## src/rtl/read_port_arbiter_pkg.sv

```systemverilog
// Shared types and default widths for the two-requester register-file read arbiter.
package read_port_arbiter_pkg;

    localparam int DEF_WORD_SIZE  = 5;
    localparam int DEF_DATA_WIDTH = 8;

    typedef enum logic [1:0] {
        IDLE  = 2'd0,
        ISSUE = 2'd1,
        RESP  = 2'd2
    } state_t;

endpackage

```

## src/rtl/read_port_arbiter_rr_pick2.sv

```systemverilog
// Two-way round-robin picker: the pointer breaks ties, a lone request always wins.
module rr_pick2 (
    input  logic [1:0] req,
    input  logic       pointer,
    output logic       winner,
    output logic       any
);

    assign any    = |req;
    assign winner = (&req) ? pointer : req[1];

endmodule

```

## src/rtl/read_port_arbiter.sv

```systemverilog
// Arbitrates two read requesters onto one register-file read port (IDLE -> ISSUE -> RESP).
module read_port_arbiter
    import read_port_arbiter_pkg::*;
#(
    parameter int WORD_SIZE  = DEF_WORD_SIZE,
    parameter int DATA_WIDTH = DEF_DATA_WIDTH
) (
    input  logic                  clk,
    input  logic                  rst_n,
    input  logic                  req0,
    input  logic [WORD_SIZE-1:0]  addr0,
    input  logic                  req1,
    input  logic [WORD_SIZE-1:0]  addr1,
    output logic                  mux_select,
    output logic                  rf_rd_en,
    input  logic [DATA_WIDTH-1:0] rf_rdata,
    output logic                  gnt0,
    output logic                  gnt1,
    output logic                  rvalid0,
    output logic                  rvalid1,
    output logic [DATA_WIDTH-1:0] rdata,
    output logic                  busy
);

    state_t state, state_nxt;
    logic   ptr;
    logic   winner;
    logic   any;

    // Addresses only feed the external mux; they are listed here to keep the interface whole.
    logic   unused_addr;
    assign unused_addr = ^{addr0, addr1};

    rr_pick2 u_pick (
        .req    ({req1, req0}),
        .pointer(ptr),
        .winner (winner),
        .any    (any)
    );

    always_comb begin
        state_nxt = state;
        case (state)
            IDLE:    if (any) state_nxt = ISSUE;
            ISSUE:   state_nxt = RESP;
            RESP:    state_nxt = IDLE;
            default: state_nxt = IDLE;
        endcase
    end

    always_ff @(posedge clk or negedge rst_n) begin
        if (!rst_n) begin
            state      <= IDLE;
            ptr        <= 1'b0;
            mux_select <= 1'b0;
            rdata      <= '0;
            rvalid0    <= 1'b0;
            rvalid1    <= 1'b0;
        end else begin
            state   <= state_nxt;
            rvalid0 <= 1'b0;
            rvalid1 <= 1'b0;
            // mux_select doubles as the latched winner for the rest of the transaction
            if (state == IDLE && any) begin
                mux_select <= winner;
                ptr        <= ~winner;
            end
            if (state == RESP) begin
                rdata   <= rf_rdata;
                rvalid0 <= ~mux_select;
                rvalid1 <= mux_select;
            end
        end
    end

    assign rf_rd_en = (state == ISSUE);
    assign gnt0     = rf_rd_en & ~mux_select;
    assign gnt1     = rf_rd_en & mux_select;
    assign busy     = (state != IDLE);

endmodule

```

## config.mk

```make
export PLATFORM = asap7
export DESIGN_NAME = read_port_arbiter
export DESIGN_NICKNAME = d
export VERILOG_FILES = /design/src/rtl/read_port_arbiter_pkg.sv /design/src/rtl/read_port_arbiter_rr_pick2.sv /design/src/rtl/read_port_arbiter.sv
export SDC_FILE = /design/constraint.sdc
export NUM_CORES = 1
export LEC_CHECK = 0
export ABC_AREA = 1
export BUFFER_PORTS_ARGS = -buffer_cell BUFx4_ASAP7_75t_R
export CAP_MARGIN = 10
export CORE_MARGIN = 1
export CORE_UTILIZATION = 50
export CORNER = BC
export DETAILED_ROUTE_END_ITERATION = 10
export PLACE_DENSITY_LB_ADDON = 0.15
export SKIP_LAST_GASP = 1
export SLEW_MARGIN = 20
export SYNTH_ARGS = -nofsm -noshare
export SYNTH_HDL_FRONTEND = slang
export SYNTH_SLANG_ARGS = --single-unit
```

## constraint.sdc

```tcl
# times in ps, capacitances in fF
create_clock -name clk -period 420 [get_ports clk]
set_clock_uncertainty 10 [all_clocks]
set_input_delay 42 -clock clk [delete_from_list [all_inputs] [get_ports clk]]
set_output_delay 42 -clock clk [all_outputs]
set_load 5 [all_outputs]
```

* Yosys cells after proc, flatten, opt, wreduce, memory -nomap -nowiden
Cells that the tools add are included.
Widths: inputs -> output; s select.
** Word-level totals
- RAM bits :: 0
- Bits in latches :: 0
- Word-level logic and storage cells :: 23
- Input port bits :: 22
- Memories kept :: 0
- Flip-flop bits (word level) :: 14
- Output and inout bits :: 15
- Bits in read-only memories :: 0
** Cells by class
- Shift operators :: 0
- Multiply operators :: 0
- Equal/unequal tests :: 3
- Muxes and demuxes :: 5
- $add $sub $neg :: 0
- $lt $le $gt $ge :: 0
- Div/mod/pow operators :: 0
- Bitwise logic cells :: 4
- Reductions and logical operators :: 5
** Operators with widths (number)
- $pmux 2 s2 :: 1
- $mux 1 :: 3
- $and 1x1->1 :: 2
- $eq 2x1->1 const B :: 1
- $eq 2x2->1 const B :: 1
- $logic_not 2->1 :: 1
- $mux 2 :: 1
- $ne 2x2->1 const B :: 1
- $not 1->1 :: 2
- $reduce_and 2->1 :: 1
- $reduce_bool 2->1 :: 1
- $reduce_or 2->1 :: 1
- $logic_and 1x1->1 :: 1

* Longest topological paths before layout
Gate-level depths: netlist of run 1.
- Depth in word-level cells :: 3
- Depth in mapped cells :: 5

* Modules after synthesis
A second synthesis of run 1 with hierarchy kept.
** Unflattened totals
- Cell total of the unflattened synthesis :: 75
- Area total of the unflattened synthesis :: 10.352 um^2
** By module, submodules not included
- read_port_arbiter :: area an instance 10.046 um^2, sequential area each 5.307 um^2, times used 1, cells each 71
- rr_pick2 :: area an instance 0.306 um^2, sequential area each 0.000 um^2, times used 1, cells each 4

* Worst setup path after synthesis of run 1
No wires, ideal clock.
- Path type :: flip-flop to output port
- From :: reg mux_select
- To :: out gnt1
- Cell stages (with the launch flop) :: 3
- Data arrival time :: 108.3 ps
- Slack :: 259.7 ps
- Buffers on the path :: 0
- Path through :: DFFASRHQNx1 > INVx2 > AND3x1
** On the way
- Word-level cells in the longest chain between the ends :: 1
** RTL lines
- from (decl) :: line read_port_arbiter.sv:14 : output logic mux_select,
- from (signal assigned) :: line read_port_arbiter.sv:65 : mux_select <= winner;
- $and 1x1->1 :: line read_port_arbiter.sv:78 : assign gnt1 = rf_rd_en & mux_select;
- to (decl) :: line read_port_arbiter.sv:18 : output logic gnt1,
No other way between the ends.

* Final worst setup path of run 1
- From :: reg state[0]
- To :: out gnt0
** On the way
- Word-level cells in the longest chain between the ends :: 2
** RTL lines
- from (decl) :: line read_port_arbiter.sv:25 : state_t state, state_nxt;
- from (signal assigned) :: line read_port_arbiter.sv:60 : state <= state_nxt;
- $eq 2x1->1 :: line read_port_arbiter.sv:76 : assign rf_rd_en = (state == ISSUE);
- $and 1x1->1 :: line read_port_arbiter.sv:77 : assign gnt0 = rf_rd_en & ~mux_select;
- to (decl) :: line read_port_arbiter.sv:17 : output logic gnt0,
No other way between the ends.

==> reports/summary.txt, run 1 <==
Status: completed
Post-route ant nets: 0
CP max FO: 5
Cell Rows: 16
Grt total ovfl: 0
CP Cell Sequence: INVx1 -> AND3x1 -> BUFx4
Power density cells: 22200 nW/µm²
Reg2Reg Launch Point: state[0]
DR vias: 665
Final Cycle Share: 48.8%
Die ar.: 42.0 µm²
Post-synthesis cell count: 67
Leak: 6.49 nW
Setup crit end: gnt0
Post-CTS sizing: 0
CTS Sinks: 14
Post-synthesis cell area: 10.0 µm²
FF-to-FF setup slack: 247 ps
Crit path depth: 3
Skew-Pair Late Insertion Delay: 31 ps
HPWL Detailed: 129 µm
Vias in the first global route: 693
CTS Buf Count: 3
Die height: 6.48 µm
Slew headroom: 73.0%
Total core area: 19.1 µm²
Port Buf Inserts: 26
Total placed cells including tap cells: 136
Root Buffer: BUFx2
# Post-CTS Setup Buffers: 0
Final wirelength: 156 µm
Max Fclk: 4880 MHz
Share of the synthesized area in the top cell type: 52.8%
Worst slew pin tran: 86.4 ps
WS Path Type: reg -> out
Maximum clock insertion buffer count: 2
Final GP Congestion: 0.466
Commonest non-fill, non-tap cell in the layout: BUFx4
Max Slew Vio Count: 0
Count of final setup violators: 0
Distinct cell type count after synthesis: 13
WHS: 11.2 ps
DR WL/cell: 1.11 µm
Cell Count, Final, Fillers Out: 141
Busiest grt layer: M3
Via density: 4.72
Worst path top cell family by delay: flip-flops
Post-Syn Area per Cell: 0.150 µm²
Synth Register Bits: 14
Buf/Inv on CP: 2
Layout Utilization: 74.5%
Antenna diodes: 0
CTS tree: done
CP Capture Type: output port
Synth area leaders: DFFASRHQNx1 (53%), AOI21x1 (10%), NOR2x1 (9.6%), INVx1 (7.0%), OAI21x1 (4.6%)
GR Util M3: 10.9%
Worst setup path start: state[0]
Design area: 14.3 µm²
Most frequent cells in the layout: BUFx4 (26), INVx1 (16), DFFASRHQNx1 (14), TIEHIx1 (14), NOR2x1 (11)
Worst IR Drop VDD: 5.92 mV
Min-Delay Path Class: in -> async
R2R Path End: rdata[1]
Required time of the critical path: 368 ps
DR DRC count: 0
Leading area contributor after synthesis: DFFASRHQNx1
First-pass GRT wire length: 289 µm
Grt M2 use: 10.5%
Worst setup SP type: register
Number of synthesis warnings: 1
H-tree levels: 1
Max cap viols: 0
Share of layout cells above drive strength 1: 35.8%
Grt M4 use: 2.10%
Final net count: 132
WP data arrival: 153 ps
Placed cell area: 13.8 µm²
Worst reg-to-reg path cell count: 3
Crit-path slowest cell: DFFASRHQNx1
Synth-to-Final Area Change: 41.9%
Period minus WS final: 205 ps
Register area share after synthesis: 52.8%
Largest net degree at the start of global routing: 19
Total Routing Usage GR: 5.44%
Initial drt markers: 0
Effective utilization at floorplan: 52.5%
Die Wd: 6.48 µm
Ports: 37
Setup TNS: 0 ps
Pre-Repair DR Iteration Count: 1
CP peak stage delay: 64 ps
RSZ-0062 raised after global routing: false
Clk slew on worst S/H paths: 19 ps
Hold Fails Final Rpt: 0
per-stage QoR:
step	power, W	setup WS, ps
5_1_grt	0.000329	209
3_3_place_gp	0.000280	251
2_1_floorplan	0.000238	260
3_5_place_dp	0.000283	249
4_1_cts	0.000319	214
6_report	0.000316	215
Yosys cell counts:
cell type / instances
DFFASRHQNx1: 14
INVx2: 2
TIEHIx1: 1
BUFx6f: 1
OAI21x1: 4
NOR2x1: 11
NAND2x2: 3
INVx4: 1
AOI21x1: 9
BUFx12f: 1
NOR2x2: 2
AND3x1: 2
INVx1: 16
worst register-to-register path: stages, from the launching register on:
cell and delay (ps):
DFFASRHQNx1 64, NAND2x2 51, NOR2x1 24, AOI21x1 12
flip-flops by register name, indices dropped and copies added (netlist names):
register,flops
mux_select,1
rvalid0,1
rdata,8
ptr,1
state,2
rvalid1,1
where the power goes:
part / internal [W] / switching [W] / total, W
logic: 0.0000689 / 0.000101 / 0.000170
registers: 0.0000839 / 0.0000250 / 0.000109
clock network: 0.0000203 / 0.0000166 / 0.0000369
timing repair:
| action | 4_1_cts | 5_1_grt |
|---|---|---|
| endpoints found under the setup margin | 0 | 0 |
| endpoints found under the hold margin | 7 | 0 |
| hold buffers | 1 | 0 |
cell families after synthesis:
| group | Yosys count | share of synthesized area (%) |
|---|---|---|
| AO/OA/AOI/OAI | 13 | 15.1 |
| buffers and inverters | 21 | 13.1 |
| flip-flops | 14 | 52.8 |
| other | 1 | 0.435 |
| AND/OR/NAND/NOR | 18 | 18.6 |
routing by layer:
metal | routed length, µm | up-vias | share of wire [%]
M6 | 0 | 0 | 0
M4 | 10 | 20 | 6.4
M5 | 12 | 0 | 7.7
M1 | - | 264 | -
M3 | 78 | 44 | 50
M7 | 0 | - | 0
M2 | 53 | 337 | 34
worst min-delay path by stage:
stage                             to  slack (ps)
after floorplan           mux_select          15
after global placement      rdata[2]          29
after detailed placement    rdata[0]          30
after CTS                   rdata[3]          11
after global routing         rvalid1          10
final                       rdata[3]          11
final cells by class:
| class | count | area (µm²) |
|---|---|---|
| Tap cell | 32 | 0.933 |
| Sequential cell | 14 | 5.31 |
| Tie cell | 14 | 0.612 |
| Timing Repair Buffer | 27 | 2.73 |
| Inverter | 19 | 0.904 |
| Multi-Input combinational cell | 31 | 3.38 |
| Clock buffer | 4 | 0.394 |
| Fill cell | 105 | 4.87 |
Note: power is estimated with default switching activity, not from simulation.
==> run 2: changes to the inputs <==
--- a/config.mk
+++ b/config.mk
@@ -5,11 +5,11 @@
 export SDC_FILE = /design/constraint.sdc
 export NUM_CORES = 1
 export LEC_CHECK = 0
-export ABC_AREA = 1
+export ABC_AREA = 0
 export BUFFER_PORTS_ARGS = -buffer_cell BUFx4_ASAP7_75t_R
 export CAP_MARGIN = 10
 export CORE_MARGIN = 1
-export CORE_UTILIZATION = 50
+export CORE_UTILIZATION = 45
 export CORNER = BC
 export DETAILED_ROUTE_END_ITERATION = 10
 export PLACE_DENSITY_LB_ADDON = 0.15
==> constraint.sdc (replaced) <==
# times in ps, capacitances in fF
create_clock -name clk -period 192 [get_ports clk]
set_clock_uncertainty 10 [all_clocks]
set_input_delay 19.2 -clock clk [delete_from_list [all_inputs] [get_ports clk]]
set_output_delay 19.2 -clock clk [all_outputs]
set_load 5 [all_outputs]
==> run 2 against run 1 <==
Synthesized cell count down 4.5%. Sequential power up 89%. Hold slack worse by 8.2 ps. Non-clock buffer count up 6. Core utilization down 4.2 points. Largest power group unchanged.
==> reports/summary.txt, run 2 <==
Post-synthesis cell count: 64 (was 67)
Synth top cells by count: DFFASRHQNx1 (14), INVx1 (14), AND3x1 (11) (was INVx1 (16), DFFASRHQNx1 (14), NOR2x1 (11))
CP Capture Type: output port (unchanged)
Distinct cell type count after synthesis: 16 (was 13)
Worst setup SP type: register (unchanged)
Worst IR Drop VDD: 13.8 mV (was 5.92 mV)
Synth area leaders: DFFASRHQNx1 (57%), AND3x1 (10%), AO21x1 (7.5%), INVx1 (6.5%), BUFx6f (4.7%) (was DFFASRHQNx1 (53%), AOI21x1 (10%), NOR2x1 (9.6%), INVx1 (7.0%), OAI21x1 (4.6%))
Worst reg-to-reg path cell count: 4 (was 3)
Max Fclk: 5740 MHz
Effective utilization at floorplan: 47.9% (was 52.5%)
Crit-path slowest cell: DFFASRHQNx1 (unchanged)
Min-Delay Path Class: in -> reg (was in -> async)
Initial drt markers: 0 (unchanged)
Clk slew on worst S/H paths: 17 ps (was 19 ps)
Register area share after synthesis: 56.5% (was 52.8%)
Antenna diodes: 0 (unchanged)
Final wirelength: 168 µm (was 156 µm)
Synth-to-Final Area Change: 46.9% (was 41.9%)
Hold depth: 2
Status: completed (unchanged)
First-pass GRT wire length: 286 µm (was 289 µm)
Setup TNS: 0 ps (unchanged)
Cell Rows: 16 (unchanged)
Top_reg_cell synth: DFFASRHQNx1 (unchanged)
Count of final setup violators: 0 (unchanged)
Hold Fails Final Rpt: 0 (unchanged)
DR vias: 701 (was 665)
Post-route ant nets: 0 (unchanged)
Ports: 37 (unchanged)
WS Path Type: reg -> out (unchanged)
Port Buf Inserts: 26 (unchanged)
Share of layout cells above drive strength 1: 41.3% (was 35.8%)
Die Wd: 6.57 µm (was 6.48 µm)
HPWL Detailed: 132 µm (was 129 µm)
DR DRC count: 0 (unchanged)
Leak: 6.44 nW (was 6.49 nW)
Required time of the critical path: 163 ps (was 368 ps)
CTS Buf Count: 3 (unchanged)
Post-Syn Area per Cell: 0.147 µm² (was 0.150 µm²)
Final Cycle Share: 90.8%
R2R Path End: ptr (was rdata[1])
Grt total ovfl: 0 (unchanged)
Placed cell area: 13.2 µm² (was 13.8 µm²)
Top reg by flops: rdata (unchanged)
Worst slew pin tran: 44.9 ps (was 86.4 ps)
Power consumption: 0.000678 W (was 0.000316 W)
Reg2Reg Launch Point: state[1] (was state[0])
Max Slew Vio Count: 0 (unchanged)
Synth Register Bits: 14 (unchanged)
Die ar.: 43.1 µm² (was 42.0 µm²)
CTS tree: done (unchanged)
Root Buffer: BUFx2 (unchanged)
Share of the synthesized area in the top cell type: 56.5% (was 52.8%)
RSZ-0062 raised after global routing: false (unchanged)
Skew-Pair Late Insertion Delay: 30 ps (was 31 ps)
Commonest non-fill, non-tap cell in the layout: BUFx4 (unchanged)
Final GP Congestion: 0.494 (was 0.466)
Largest regs: rdata (8), state (2) (unchanged)
CP max FO: 8 (was 5)
CP Cell Sequence: BUFx3 -> AND3x1 -> BUFx4 (was INVx1 -> AND3x1 -> BUFx4)
Largest net degree at the start of global routing: 15 (was 19)
Max reg flops: 8 (unchanged)
Maximum clock insertion buffer count: 2 (unchanged)
H-tree levels: 1 (unchanged)
CTS Sinks: 14 (unchanged)
Power density cells: 49100 nW/µm² (was 22200 nW/µm²)
Most frequent cells in the layout: BUFx4 (26), INVx1 (14), DFFASRHQNx1 (14), TIEHIx1 (14), AND3x1 (11) (was BUFx4 (26), INVx1 (16), DFFASRHQNx1 (14), TIEHIx1 (14), NOR2x1 (11))
Max cap viols: 0 (unchanged)
Pre-Repair DR Iteration Count: 1 (unchanged)
Min-delay src: req1
FF-to-FF setup slack: 50 ps (was 247 ps)
Vias in the first global route: 726 (was 693)
Leading area contributor after synthesis: DFFASRHQNx1 (unchanged)
Async set or reset register ratio after synthesis: 100% (unchanged)
Worst Hold Path EP: state[0]
Period minus WS final: 174 ps
Die height: 6.57 µm (was 6.48 µm)
Final net count: 133 (was 132)
Total Routing Usage GR: 5.44% (about the same)
DR WL/cell: 1.19 µm (was 1.11 µm)
Total core area: 19.6 µm² (was 19.1 µm²)
CP peak stage delay: 50 ps (was 64 ps)
Slew headroom: 86.0% (was 73.0%)
WP data arrival: 145 ps (was 153 ps)
Number of synthesis warnings: 1 (unchanged)
Post-synthesis cell area: 9.39 µm² (was 10.0 µm²)
Design area: 13.8 µm² (was 14.3 µm²)
Via density: 4.97 (was 4.72)
-- run 2: cell types whose count changed after synthesis, moves of 3 or more --
cell and delta:
AND2x2 +3, AND3x1 +9, AO21x1 +8, NOR2x1 -11, AOI21x1 -9, OAI21x1 -4
-- run 2: logic make-up (layout without fill, tap and decap cells) --
| logic type | after synthesis | in the layout | share of synthesized area [%] |
|---|---|---|---|
| AO/OA/AOI/OAI | 13 | 13 | 13.7 |
| other | 1 | 14 | 0.466 |
| buffers and inverters | 19 | 51 | 12.9 |
| flip-flops | 14 | 14 | 56.5 |
| AND/OR/NAND/NOR | 17 | 17 | 16.5 |
-- run 2: repair_timing --
item                                   CTS  global route
setup buffers                            1             0
endpoints found under the hold margin   16             0
hold buffers                             4             0
resized for setup                        0             0
setup endpoints to repair                1             0
-- run 2: where the power goes --
group	switching, W	total, W	internal, W
Sequential	0.0000243	0.000206	0.000181
Combinational	0.000224	0.000418	0.000194
Clock	0.0000331	0.0000543	0.0000212
Total	0.000281	0.000678	0.000396
-- run 2: cell type report --
cell class                 instances  area [µm²]
inverter                          15       0.685
multi-input combinational         30        2.83
clock buffer                       3       0.219
sequential                        14        5.31
fill                             112        5.80
timing repair buffer              33        3.21
tie                               14       0.612
tap                               32       0.933
-- run 2: how the worst max path moves through the flow --
stage,endpoint,from,cells past startpoint,slack (ps)
after global routing,gnt1,state[1],3,13
after global placement,gnt0,state[0],3,38
final,gnt1,state[1],3,18
after CTS,gnt1,state[1],3,17
after floorplan,gnt0,state[0],4,44
after detailed placement,gnt1,state[0],3,35
-- run 2: per-layer routing --
metal / track usage [%] / routed length (µm) / vias to the layer above
M5: 3.65 / 13 / 0
M7: 0 / 0 / -
M4: 3.07 / 19 / 18
M1: - / - / 276
M3: 11.0 / 80 / 46
M6: 0 / 0 / 0
M2: 9.16 / 55 / 361
-- run 2: stage by stage --
| step | instances | hold slack (ps) | utilization (%) | setup WS [ps] |
|---|---|---|---|---|
| after global placement | 133 | 18.8 | 67.3 | 38.1 |
| after floorplan | 77 | -7.70 | - | 44.3 |
| after CTS | 141 | 2.44 | 70.4 | 17.3 |
| after global routing | 141 | 0.793 | 70.4 | 13.3 |
| after detailed placement | 133 | 19.0 | 67.3 | 35.0 |
| final | 141 | 2.97 | 70.4 | 17.7 |
-- run 2: critical path, delay by kind of cell, from the launching register on --
kind | cells | cell delay [ps]
buffers and inverters | 2 | 44
flip-flops | 1 | 50
AND/OR/NAND/NOR | 1 | 19
==> run 3: changes to the inputs <==
--- a/config.mk
+++ b/config.mk
@@ -9,7 +9,7 @@
 export BUFFER_PORTS_ARGS = -buffer_cell BUFx4_ASAP7_75t_R
 export CAP_MARGIN = 10
 export CORE_MARGIN = 1
-export CORE_UTILIZATION = 45
+export CORE_UTILIZATION = 41
 export CORNER = BC
 export DETAILED_ROUTE_END_ITERATION = 10
 export PLACE_DENSITY_LB_ADDON = 0.15
==> constraint.sdc (replaced) <==
# times in ps, capacitances in fF
create_clock -name clk -period 155 [get_ports clk]
set_clock_uncertainty 10 [all_clocks]
set_input_delay 15.5 -clock clk [delete_from_list [all_inputs] [get_ports clk]]
set_output_delay 15.5 -clock clk [all_outputs]
set_load 5 [all_outputs]
==> run 3 against run 2 <==
Critical path depth did not move. Flip-flop and latch count is the same. Clock power up 22%. Wire length is 3.0% higher. Global-route usage shrank 0.30 points. Via count fell by 1.4%. Hold slack got worse by 1.5 ps. The run now ends with setup timing unresolved. Combinational power grew 33%. Final cell count is 4.3% higher. Design area increased by 4.8%. Count of clock-buffer cells in the layout is the same. Worst setup slack got worse by 26 ps.
==> reports/summary.txt, run 3 (synthesis gave the netlist of run 2 again) <==
Status: finished, violations left (was completed)
Failing checks: setup timing
Pre-CTS worst setup slack: 11.8 ps (was 35.0 ps)
Total Routing Usage GR: 5.14% (was 5.44%)
Effective utilization at floorplan: 43.0% (was 47.9%)
Largest regs: rdata (8), state (2) (unchanged)
Via density: 4.70 (was 4.97)
HPWL Detailed: 131 µm (was 132 µm)
Worst setup SP type: register (unchanged)
Antenna diodes: 0 (unchanged)
Total placed cells including tap cells: 136 (was 133)
H-tree levels: 1 (unchanged)
First-pass GRT wire length: 288 µm (was 286 µm)
Pre-Repair DR Iteration Count: 2 (was 1)
Leak: 7.10 nW (was 6.44 nW)
Largest net degree at the start of global routing: 15 (unchanged)
CTS Buf Count: 3 (unchanged)
Final Cycle Share: 105%
CTS tree: done (unchanged)
Die Wd: 6.79 µm (was 6.57 µm)
Max reg flops: 8 (unchanged)
Slew headroom: 86.0% (about the same)
DR DRC count: 0 (unchanged)
Post-route ant nets: 0 (unchanged)
Period minus WS final: 163 ps
Most frequent cells in the layout: BUFx4 (22), INVx1 (14), DFFASRHQNx1 (14), TIEHIx1 (14), AND3x1 (11) (was BUFx4 (26), INVx1 (14), DFFASRHQNx1 (14), TIEHIx1 (14), AND3x1 (11))
Initial drt markers: 15 (was 0)
CP max FO: 8 (unchanged)
Max Fclk: 6120 MHz
Ports: 37 (unchanged)
Max Slew Vio Count: 0 (unchanged)
Skew-Pair Late Insertion Delay: 30 ps (about the same)
Required time of the critical path: 130 ps (was 163 ps)
Final wirelength: 173 µm (was 168 µm)
CP Cell Sequence: BUFx6f -> AND3x1 -> BUFx6f (was BUFx3 -> AND3x1 -> BUFx4)
CP Capture Type: output port (unchanged)
WS Path Type: reg -> out (unchanged)
Cell Count, Final, Fillers Out: 147 (was 141)
CP peak stage delay: 51 ps (was 50 ps)
Final net count: 137 (was 133)
Worst setup margin: -8.44 ps (was 17.7 ps)
Hold Fails Final Rpt: 0 (unchanged)
Most frequent cell on the critical path: BUFx6f
Power density cells: 60900 nW/µm² (was 49100 nW/µm²)
Commonest non-fill, non-tap cell in the layout: BUFx4 (unchanged)
Worst slew pin tran: 44.7 ps (was 44.9 ps)
Cell Rows: 17 (was 16)
DR WL/cell: 1.18 µm (was 1.19 µm)
Worst IR Drop VDD: 18.2 mV (was 13.8 mV)
Top reg by flops: rdata (unchanged)
RSZ-0062 raised after global routing: true (was false)
CTS Sinks: 14 (unchanged)
Port Buf Inserts: 26 (unchanged)
WP data arrival: 138 ps (was 145 ps)
Maximum clock insertion buffer count: 2 (unchanged)
DR vias: 691 (was 701)
Count of final setup violators: 4 (was 0)
Total core area: 21.8 µm² (was 19.6 µm²)
Share of layout cells above drive strength 1: 43.4% (was 41.3%)
Max cap viols: 0 (unchanged)
Min-Delay Path Class: in -> reg (unchanged)
Synth-to-Final Area Change: 53.9% (was 46.9%)
Vias in the first global route: 733 (was 726)
Die ar.: 46.0 µm² (was 43.1 µm²)
Clk slew on worst S/H paths: 17 ps (about the same)
Final GP Congestion: 0.466 (was 0.494)
Power consumption: 0.000879 W (was 0.000678 W)
Die height: 6.79 µm (was 6.57 µm)
Root Buffer: BUFx2 (unchanged)
Grt total ovfl: 0 (unchanged)
Crit-path slowest cell: DFFASRHQNx1 (unchanged)
[run 3: cell count changes in the layout (fill, tap and decap cells not counted), sizes merged]
| cell | before | now |
|---|---|---|
| BUF | 36 | 40 |
[run 3: worst paths after layout]
check | depth (start not counted) | to | slack (ps) | from
min | 3 | rdata[0] | 1 | rf_rdata[0]
max reg2reg | 3 | rdata[7] | 10 | state[0]
max in group asynchronous | 3 | rdata[7] | 120 | rst_n
min in group asynchronous | 3 | rvalid1 | 5 | rst_n
min reg2reg | 1 | rvalid0 | 37 | mux_select
max | 3 | gnt0 | -8 | state[1]
[run 3: critical path: cells and delay by family (launching register included)]
kind / cells / cell delay [ps]
and+or+nand+nor: 1 / 21
buffers and inverters: 2 / 34
DFF: 1 / 51
[run 3: repair_timing]
| action | 4_1_cts | 5_1_grt |
|---|---|---|
| endpoints found under the hold margin | 18 | 1 |
| hold buffers | 6 | 1 |
| pin swaps | 1 | 0 |
| gates resized for setup | 8 | 2 |
| setup buffers | 0 | 1 |
| setup endpoints to repair | 4 | 4 |
| gates cloned | 0 | 0 |
[run 3: power by group]
| group | switching (W) | total [W] | internal (W) |
|---|---|---|---|
| Sequential | 0.0000311 | 0.000256 | 0.000225 |
| Combinational | 0.000286 | 0.000557 | 0.000272 |
| Clock | 0.0000401 | 0.0000664 | 0.0000263 |
| Total | 0.000357 | 0.000879 | 0.000522 |
[run 3: area by class of cell]
type,count,area (µm²)
fill,137,7.36
sequential,14,5.31
tie,14,0.612
tap,34,0.991
clock buffer,3,0.219
multi-input combinational,30,2.89
timing repair buffer,37,3.75
inverter,15,0.685
[run 3: stage by stage]
step                      setup TNS [ps]  utilization, %  instance area [µm²]  hold slack, ps
after global routing               -36.4            66.2                 14.4           0.486
final                              -19.2            66.2                 14.4            1.44
after detailed placement               0            61.2                 13.3            15.4
after global placement                 0            61.2                 13.3            15.3
after CTS                          -28.9            65.1                 14.2           0.950
after floorplan                        0               -                 9.96           -11.4
[run 3: layer usage]
metal | wire length, µm | global-route usage [%]
M2 | 58 | 9.46
M3 | 84 | 10.3
M4 | 17 | 2.69
M5 | 13 | 2.96
M6 | 0 | 0
M7 | 0 | 0
